`src/rtl/alu_arbiter.sv`:
```
// alu_arbiter: grants one of two requesters access to a shared, external
// combinational ALU, registers the result and returns it to the winner.
//
// Handshake semantics (all ports): a transfer happens on a rising clk edge
// where both valid and ready are high. Request side: reqk_valid/op/a/b are
// held by the requester until reqk_ready; reqk_ready is a combinational
// grant that only depends on the request valids, the state and last grant.
// Response side: rspk_valid is held with rsp_y/rsp_zero stable until
// rspk_ready; rspk_ready while rspk_valid is low has no effect.
module alu_arbiter #(
    parameter int PRIO_FIXED = 0  // 0 = round-robin, 1 = requester 0 always wins
) (
    input  logic       clk,
    input  logic       reset,
    input  logic       req0_valid,
    input  logic       req1_valid,
    input  logic [2:0] req0_op,
    input  logic [2:0] req1_op,
    input  logic [7:0] req0_a,
    input  logic [7:0] req0_b,
    input  logic [7:0] req1_a,
    input  logic [7:0] req1_b,
    output logic       req0_ready,
    output logic       req1_ready,
    output logic       rsp0_valid,
    output logic       rsp1_valid,
    input  logic       rsp0_ready,
    input  logic       rsp1_ready,
    output logic [7:0] rsp_y,
    output logic       rsp_zero,
    output logic [2:0] alu_op,
    output logic [7:0] alu_a,
    output logic [7:0] alu_b,
    input  logic [7:0] alu_y,
    input  logic       alu_zero,
    output logic       busy,
    output logic [1:0] dbg_state
);

    localparam logic [1:0] IDLE = 2'd0;
    localparam logic [1:0] EXEC = 2'd1;
    localparam logic [1:0] RESP = 2'd2;

    logic [1:0] state;
    logic       last_grant;  // requester granted most recently (0 or 1)
    logic       winner;      // requester owning the in-flight operation
    logic       pick1;       // arbitration result: 1 selects requester 1
    logic       grant;       // a grant happens this cycle
    logic       rsp_done;    // winner consumes its response this cycle

    // Arbitration: pick the requester that would win if a grant happened now
    always_comb begin
        pick1 = 1'b0;
        if (PRIO_FIXED != 0) begin
            pick1 = !req0_valid && req1_valid;
        end else if (req0_valid && req1_valid) begin
            pick1 = !last_grant;
        end else begin
            pick1 = req1_valid;
        end
    end

    // Grants only in IDLE and never while reset holds the block
    assign grant      = !reset && (state == IDLE) && (req0_valid || req1_valid);
    assign req0_ready = grant && !pick1;
    assign req1_ready = grant && pick1;

    assign rsp0_valid = (state == RESP) && !winner;
    assign rsp1_valid = (state == RESP) && winner;
    assign rsp_done   = winner ? rsp1_ready : rsp0_ready;

    assign busy      = (state != IDLE);
    assign dbg_state = state;

    // Control FSM plus grant bookkeeping
    always_ff @(posedge clk or posedge reset) begin
        if (reset) begin
            state      <= IDLE;
            last_grant <= 1'b1;
            winner     <= 1'b0;
        end else begin
            case (state)
                IDLE: begin
                    if (grant) begin
                        winner     <= pick1;
                        last_grant <= pick1;
                        state      <= EXEC;
                    end
                end
                EXEC: state <= RESP;
                RESP: begin
                    if (rsp_done) begin
                        state <= IDLE;
                    end
                end
                default: state <= IDLE;
            endcase
        end
    end

    // ALU operand registers: loaded only on a grant, held otherwise
    always_ff @(posedge clk or posedge reset) begin
        if (reset) begin
            alu_op <= 3'd0;
            alu_a  <= 8'd0;
            alu_b  <= 8'd0;
        end else if (grant) begin
            alu_op <= pick1 ? req1_op : req0_op;
            alu_a  <= pick1 ? req1_a  : req0_a;
            alu_b  <= pick1 ? req1_b  : req0_b;
        end
    end

    // Result capture at the end of the EXEC cycle
    always_ff @(posedge clk or posedge reset) begin
        if (reset) begin
            rsp_y    <= 8'd0;
            rsp_zero <= 1'b0;
        end else if (state == EXEC) begin
            rsp_y    <= alu_y;
            rsp_zero <= alu_zero;
        end
    end

endmodule

```
`config.mk`:
```
export PLATFORM = asap7
export DESIGN_NAME = alu_arbiter
export DESIGN_NICKNAME = d
export VERILOG_FILES = /design/src/rtl/alu_arbiter.sv
export SDC_FILE = /design/constraint.sdc
export NUM_CORES = 1
export LEC_CHECK = 0
export ABC_AREA = 1
export BUFFER_PORTS_ARGS = -buffer_cell BUFx2_ASAP7_75t_R
export CAP_MARGIN = 25
export CORE_MARGIN = 2
export CORE_UTILIZATION = 35
export CORNER = BC
export CTS_CLUSTER_SIZE = 25
export DETAILED_ROUTE_END_ITERATION = 7
export SLEW_MARGIN = 20
export SYNTH_ARGS = -nofsm -noshare
export SYNTH_HDL_FRONTEND = slang
export SYNTH_SLANG_ARGS = --single-unit
```
`constraint.sdc`:
```
# times in ps, capacitances in fF
create_clock -name clk -period 280 [get_ports clk]
set_input_delay 28 -clock clk [delete_from_list [all_inputs] [get_ports clk]]
set_output_delay 28 -clock clk [all_outputs]
set_load 2 [all_outputs]
```
-- After elaboration in Yosys (flattened, before gate mapping)
Index checks and enable logic that the tools add are counted.
- register bits after elaboration: 32
- bits of input ports: 53
- output and inout port bits: 35
- equality and inequality tests: 4
- multiplexer cells: 8
- reduce and logical (&&, ||, !) cells: 16
- operators by type and width (operator ; number):
    $mux 8 ; 2
    $logic_and 1x1->1 ; 7
    $pmux 2 s3 ; 1
    $logic_not 1->1 ; 4
    $mux 2 ; 2
    $ne 2x2->1 const B ; 2
    $reduce_and 2->1 ; 2
    $mux 3 ; 1
    $eq 2x1->1 const B ; 1
    $eq 2x2->1 const B ; 1
    $logic_not 2->1 ; 1
    $mux 1 ; 2
    $reduce_bool 2->1 ; 1
    $logic_or 1x1->1 ; 1

-- Logic depth before layout (Yosys ltp)
Gate-level depths: netlist of run 1.
- depth after elaboration: 5
- mapped depth: 7
- mapped depth without buffers: 6

-- Worst setup path before layout of run 1
Ideal clock, no wire load.
- kind: input to output
- start: in reset
- end: out req0_ready
- data arrival time: 159.3 ps
- required time: 252.0 ps
- slack: 92.7 ps
- stages on the path: 5
- buffers on the path: 1
- cell sequence: INVx2 > OAI21x1 > NOR2x2 > BUFx3 > AND2x2
- longest elaborated chain between the ends: 4
- RTL lines (element ; RTL line ; source):
    start: declaration ; 14 ; input logic reset,
    $logic_not 1->1 (no line) ; -- ;
    $logic_and 1x1->1 (2 in series) ; 64 ; assign grant = !reset && (state == IDLE) && (req0_valid || req1_valid);
    $logic_and 1x1->1 ; 65 ; assign req0_ready = grant && !pick1;
    end: declaration ; 23 ; output logic req0_ready,
No other way between the ends.

-- Worst setup path in the final report of run 1
- start: reg state[1] (netlist: dbg_state[1])
- end: out req1_ready
- longest elaborated chain between the ends: 4
- RTL lines (element ; RTL line ; source):
    start: declaration ; 44 ; logic [1:0] state;
    start signal: assignment ; 78 ; state <= IDLE;
    start signal: assignment ; 87 ; state <= EXEC;
    start signal: assignment ; 90 ; EXEC: state <= RESP;
    $logic_not 2->1 ; 64 ;
    $logic_and 1x1->1 (2 in series) ; 64 ;
    $logic_and 1x1->1 ; 66 ; assign req1_ready = grant && pick1;
    end: declaration ; 24 ; output logic req1_ready,
No other way between the ends.

==> metrics.md, run 1 <==
| Metric | Value |
|---|---|
| Worst r2r src | dbg_state[1] |
| Iter 0 DRT Violations | 74 |
| Final setup viols | 0 |
| CP Launch Point | dbg_state[1] |
| Async SR Flop Fraction | 1.00 |
| Die area | ~180 um^2 |
| GPL Wtd Cong | approximately 0.53 |
| Max-cap violation count | 0 |
| Ports | 88 |
| Max Root-Sink Buffers | 2 |
| CTS H-tree lvls | 2 |
| Starting Density | 0.369 |
| Cells on worst reg2reg path | 5 |
| Register Area | 12.1 um^2 |
| Setup TNS | 0 ps |
| # hold bufs at CTS | 0 |
| DP HPWL | 585 um |
| Root Buffer | BUFx2 |
| Clock transition at path regs | 24 ps |
| Period minus WS final | around 260 ps |
| RSZ-0062 raised after global routing | false |
| Hold WC Path Type | input pin to flop |
| Gates resized, CTS repair | 0 |
| Hold path cells | 3 |
| Largest net degree at the start of global routing | 33 |
| Crit path capture type | primary output |
| Sequential share of the synthesized area | 0.399 |
| CP peak stage delay | 73 ps |
| DR pass1 iterations | 3 |
| Peak VDD IR | 0.00528 V |
| Worst Path Arrival | 231 ps |
| Top post-synthesis cells by area | DFFASRHQNx1, NAND2x2, INVx1 |
| ANT cells | 0 |
| Synth-to-Final Area Change | 32.8% |
| Average size of a mapped cell | approximately 0.12 um^2 |
| PortBufs | 87 |
| R2R Setup Slk | 53 ps |
| Grt total ovfl | 0 |
| Synth Flop Type | DFFASRHQNx1 |
| Post-Syn Area | about 30 um^2 |
| Post-Layout Cell Count | 433 |
| Placed cells | 425 |
| First-pass GRT wire length | about 1.1 mm |
| Synth top cells by count | INVx1, DFFASRHQNx1, OAI21x1, NAND2x2 |
| Drt drc | 0 |
| Clock Skew | 2.75 ps |
| CP startpoint kind | flop |
| Crit path max-delay cell type | DFFASRHQNx1 |
| Vias | ~2,200 |
| Gr usage total | 0.0483 |
| Final Hold Fails | 0 |
| Hold path start | rsp1_ready |
| # clock sinks | 32 |
| Crit path required time | 252 ps |
| Post-synth top area share | 0.399 |
| Fmax | 3860 MHz |
| Largest area contributor in the netlist | DFFASRHQNx1 |
| Core Footprint | about 82 um^2 |
| Multi-input gate area | between 10 and 15 um^2 |
| Number of global-route vias before repair | 2,160 |
| Setup Fix Bufs, Post-CTS | 0 |
| Register bit total from synthesis | 32 |
| DRT Wirelength | a little under 700 um |
| Hold EP | dbg_state[1] |
| Row count | 33 |
| NumNets Final | between 400 and 500 |
| Crit-path max FO | 17 |
| Ys Warns | 1 |
| Leakage | between 15 and 20 nW |
| Number of fill cells | 509 |
| Worst-Skew Late Latency | about 37 ps |
| FF-to-FF End | alu_op[0] |
| Worst-path cell chain | NAND2x2, NOR2x2, NAND2x1, INVx1, BUFx2 |
| Crit path kind | flop to primary output |
| Die width | 13.3 um |
| Slew Viols, Final | 0 |
| Antenna Nets Post-Route | 0 |
| Share of cells above drive strength 1 | 0.343 |
| Yosys cell types | 18 |
| Die Y | 13.3 um |
| TritonCTS clock tree | done |
| Worst-margin pin slew | slightly below 100 ps |
| Via density | ~5 |
| Detailed-route wire length per cell | 1.58 um |
| Fin crit share | 0.926 |
| Pwr Density | 24,700 nW/um^2 |
| Count leader, synth | INVx1 |
| Mapped Cells | ~250 |
| Total CTS buffers | 5 |
| Slew margin rel. | 0.690 |
| Status | finished, final reports clean |
## metal layers
metal / GRT usage / up-vias / wire length [um]
M7: 0 / - / 0
M6: 0 / 0 / 0
M5: 0.0256 / 0 / 59
M4: 0.0332 / 55 / 87
M3: 0.0852 / 120 / 294
M2: 0.0960 / 1129 / 246
M1: - / 922 / -
## cell usage in the layout, fill, tap and decap left out
cell type    instances
BUFx2               92
INVx1               73
BUFx8                1
NOR2x2               1
OAI21x1             24
INVx2                1
AOI21x1             19
INVx4                1
AND2x2               2
BUFx12               2
NAND2x2             22
DFFASRHQNx1         32
AO21x1              10
BUFx3                4
AND3x1               9
TIEHIx1             32
NOR2x1              21
NAND2x1             21
## worst max path at each step
stage,end,slack [ps],depth (start not counted)
6_report,req1_ready,21,5
2_1_floorplan,req0_ready,93,5
3_3_place_gp,alu_a[2],62,5
4_1_cts,req1_ready,17,5
3_5_place_dp,alu_op[0],60,5
5_1_grt,req1_ready,8,5
## power by group
part / internal, mW / total [mW] / switching, mW
clock: 0.0880 / 0.148 / 0.0599
combinational: 0.213 / 0.526 / 0.313
sequential: 0.284 / 0.325 / 0.0405
## through the flow
stage | instance area (um^2) | setup slack, ps | hold slack (ps) | total power [mW] | utilization
floorplan | 31.8 | 92.7 | 36.0 | 0.728 | -
global placement | 39.4 | 62.3 | 43.9 | 0.863 | 0.478
detailed placement | 39.4 | 59.5 | 43.4 | 0.868 | 0.478
CTS | 40.4 | 17.4 | 6.61 | 1.01 | 0.491
global route | 40.4 | 8.32 | 6.11 | 1.04 | 0.491
finish | 40.4 | 20.7 | 8.02 | 0.999 | 0.491
## cell families after synthesis
kind of cell,count (synthesis),share of synthesized area
buf+inv,85,0.143
simple gates,76,0.263
compound gates,53,0.194
flops,32,0.399
other cells,1,0.00144
## cell type report
cell class	instances	area share
clock buffers	8	0.0249
inverters	75	0.0827
multi-input cells	129	0.344
flip-flops and latches	32	0.300
well taps	66	0.0477
tie cells	32	0.0347
repair buffers	91	0.166
## sequential cells by signal, indices dropped and copies added, names as in the netlist
name	count
alu_op	3
rsp_zero	1
last_grant	1
winner	1
rsp_y	8
alu_a	8
dbg_state	2
alu_b	8
## critical path, delay by kind of cell, from the launching register on
| kind | cells | cell delay, ps |
|---|---|---|
| simple gates | 3 | 92 |
| flops | 1 | 73 |
| buf+inv | 2 | 27 |
Note: power is estimated with default switching activity, not from simulation.
==> run 2, diff against run 1 <==
--- a/config.mk
+++ b/config.mk
@@ -8,7 +8,6 @@
 export ABC_AREA = 1
 export BUFFER_PORTS_ARGS = -buffer_cell BUFx2_ASAP7_75t_R
 export CAP_MARGIN = 25
-export CORE_MARGIN = 2
 export CORE_UTILIZATION = 35
 export CORNER = BC
 export CTS_CLUSTER_SIZE = 25
==> run 2 against run 1 <==
Setup slack better by 1.3 ps. Highest routed layer unchanged. Power shrank 0.26%. Non-clock buffer count did not move. First-iteration DRC count fell by 51%. Final cell count increased by 0.46%.
==> metrics.md, run 2 (same netlist as run 1, synthesis figures left out) <==
| Metric | Value |
|---|---|
| CTS H-tree lvls | 2 |
| Row count | 34 |
| Number of global-route vias before repair | around 2,400 |
| Crit path capture type | primary output |
| Die width | around 11 um |
| Total CTS buffers | 5 |
| Crit path kind | flop to primary output |
| Die area | about 130 um^2 |
| M3 Use GR | 0.130 |
| Max-cap violation count | 0 |
| Hold WC Path Type | input pin to flop |
| Share of cells above drive strength 1 | 0.343 |
| GPL Wtd Cong | 0.521 |
| Slew margin rel. | 0.691 |
| Vias | 2,215 |
| Via density | 5.09 |
| Worst-margin pin slew | between 90 and 100 ps |
| Gr usage total | 0.0630 |
| Gates resized, CTS repair | 0 |
| Design area | 40.4 um^2 |
| Register Area | 12.1 um^2 |
| Clock Skew | 2.40 ps |
| Peak VDD IR | just under 0.005 V |
| Drt drc | 0 |
| Slew Viols, Final | 0 |
| Commonest non-fill, non-tap cells in the layout | BUFx2, INVx1, DFFASRHQNx1, TIEHIx1, OAI21x1 |
| DRT Wirelength | 613 um |
| Core Footprint | 85.3 um^2 |
| Setup Fix Bufs, Post-CTS | 0 |
| Iter 0 DRT Violations | 36 |
| Crit path required time | 252 ps |
| Post-Layout Cell Count | approximately 440 |
| CP startpoint kind | flop |
| ANT cells | 0 |
| Routed wl M4 | 69 um |
| Final setup viols | 0 |
| Crit-path max FO | 14 |
| Tot Pwr | roughly 1000 uW |
| First-pass GRT wire length | 1.01 mm |
| Max Root-Sink Buffers | 2 |
| Antenna Nets Post-Route | 0 |
| Cells on worst reg2reg path | 5 |
| Multi-input gate area | 13.9 um^2 |
| Worst-Skew Late Latency | 37 ps |
| PortBufs | 87 |
| Detailed-route wire length per cell | between 1 and 1.5 um |
| Fmax | 3880 MHz |
| Final Hold Fails | 0 |
| Period minus WS final | about 260 ps |
| RSZ-0062 raised after global routing | false |
| Final Core Density | 0.474 |
| Largest regs | alu_a x8, alu_b x8, rsp_y x8 |
| Root Buffer | BUFx2 |
| Leakage | 18.8 nW |
| NumNets Final | 419 |
| Most common cell after layout, fill and taps aside | BUFx2 |
| Placed cells | 427 |
| Pre-CTS WS | 63.8 ps |
| Hold path cells | 3 |
| Pwr Density | ~25,000 nW/um^2 |
| Worst Path Arrival | 230 ps |
| Starting Density | 0.357 |
| Number of fill cells | ~520 |
| Clock transition at path regs | between 20 and 25 ps |
| GR peak layer | M3 |
| DR pass1 iterations | 2 |
| # clock sinks | 32 |
| Fin crit share | 0.921 |
| Status | finished, final reports clean |
| DP HPWL | 505 um |
| M4 Track Usage GR | 0.0344 |
| Largest net degree at the start of global routing | 33 |
| Synth-to-Final Area Change | 33.0% |
| TritonCTS clock tree | done |
| M2 usage | 0.119 |
| Grt total ovfl | 0 |
| Setup TNS | 0 ps |
| DRT M2 WL | around 210 um |
| Placed Area | between 30 and 40 um^2 |
| Die Y | between 10 and 15 um |
| Worst hold slack | 7.76 ps |
| Ports | 88 |
| # hold bufs at CTS | 0 |
| Worst Setup Slack, final | 22.0 ps |
| M3 Wirelength | 293 um |
run 2: cell counts in the layout (fill, tap and decap cells not counted):
Identical to the previous run, type by type.
run 2: power by group:
part           internal [mW]  switching [mW]  leakage [nW]
Clock                 0.0879          0.0589         0.826
Sequential             0.284          0.0409          3.62
Combinational          0.213           0.311          14.3
Total                  0.585           0.411          18.8
run 2: final timing paths:
check                               end    startpoint  slack [ps]
max                          req1_ready  dbg_state[1]          22
min                        dbg_state[1]    rsp1_ready           8
max reg2reg                    alu_b[0]  dbg_state[1]          53
min reg2reg                  last_grant    last_grant          44
max in group asynchronous    last_grant         reset         224
min in group asynchronous      alu_a[6]         reset          16
run 2: worst max-delay path, stage by stage (launching register included):
cell and delay, ps:
DFFASRHQNx1 73, NAND2x2 24, NOR2x2 33, NAND2x1 30
INVx1 10, BUFx2 17
run 2: area by class of cell:
cell class / count / share of cell area
clock buffers: 8 / 0.0249
well taps: 68 / 0.0490
repair buffers: 91 / 0.166
tie cells: 32 / 0.0346
inverters: 75 / 0.0826
flip-flops and latches: 32 / 0.300
multi-input cells: 129 / 0.343
run 2: per-layer routing:
layer	vias up	part of all wire
M7	-	0
M6	0	0
M5	0	0.070
M4	53	0.11
M3	123	0.48
M2	1117	0.34
M1	922	-
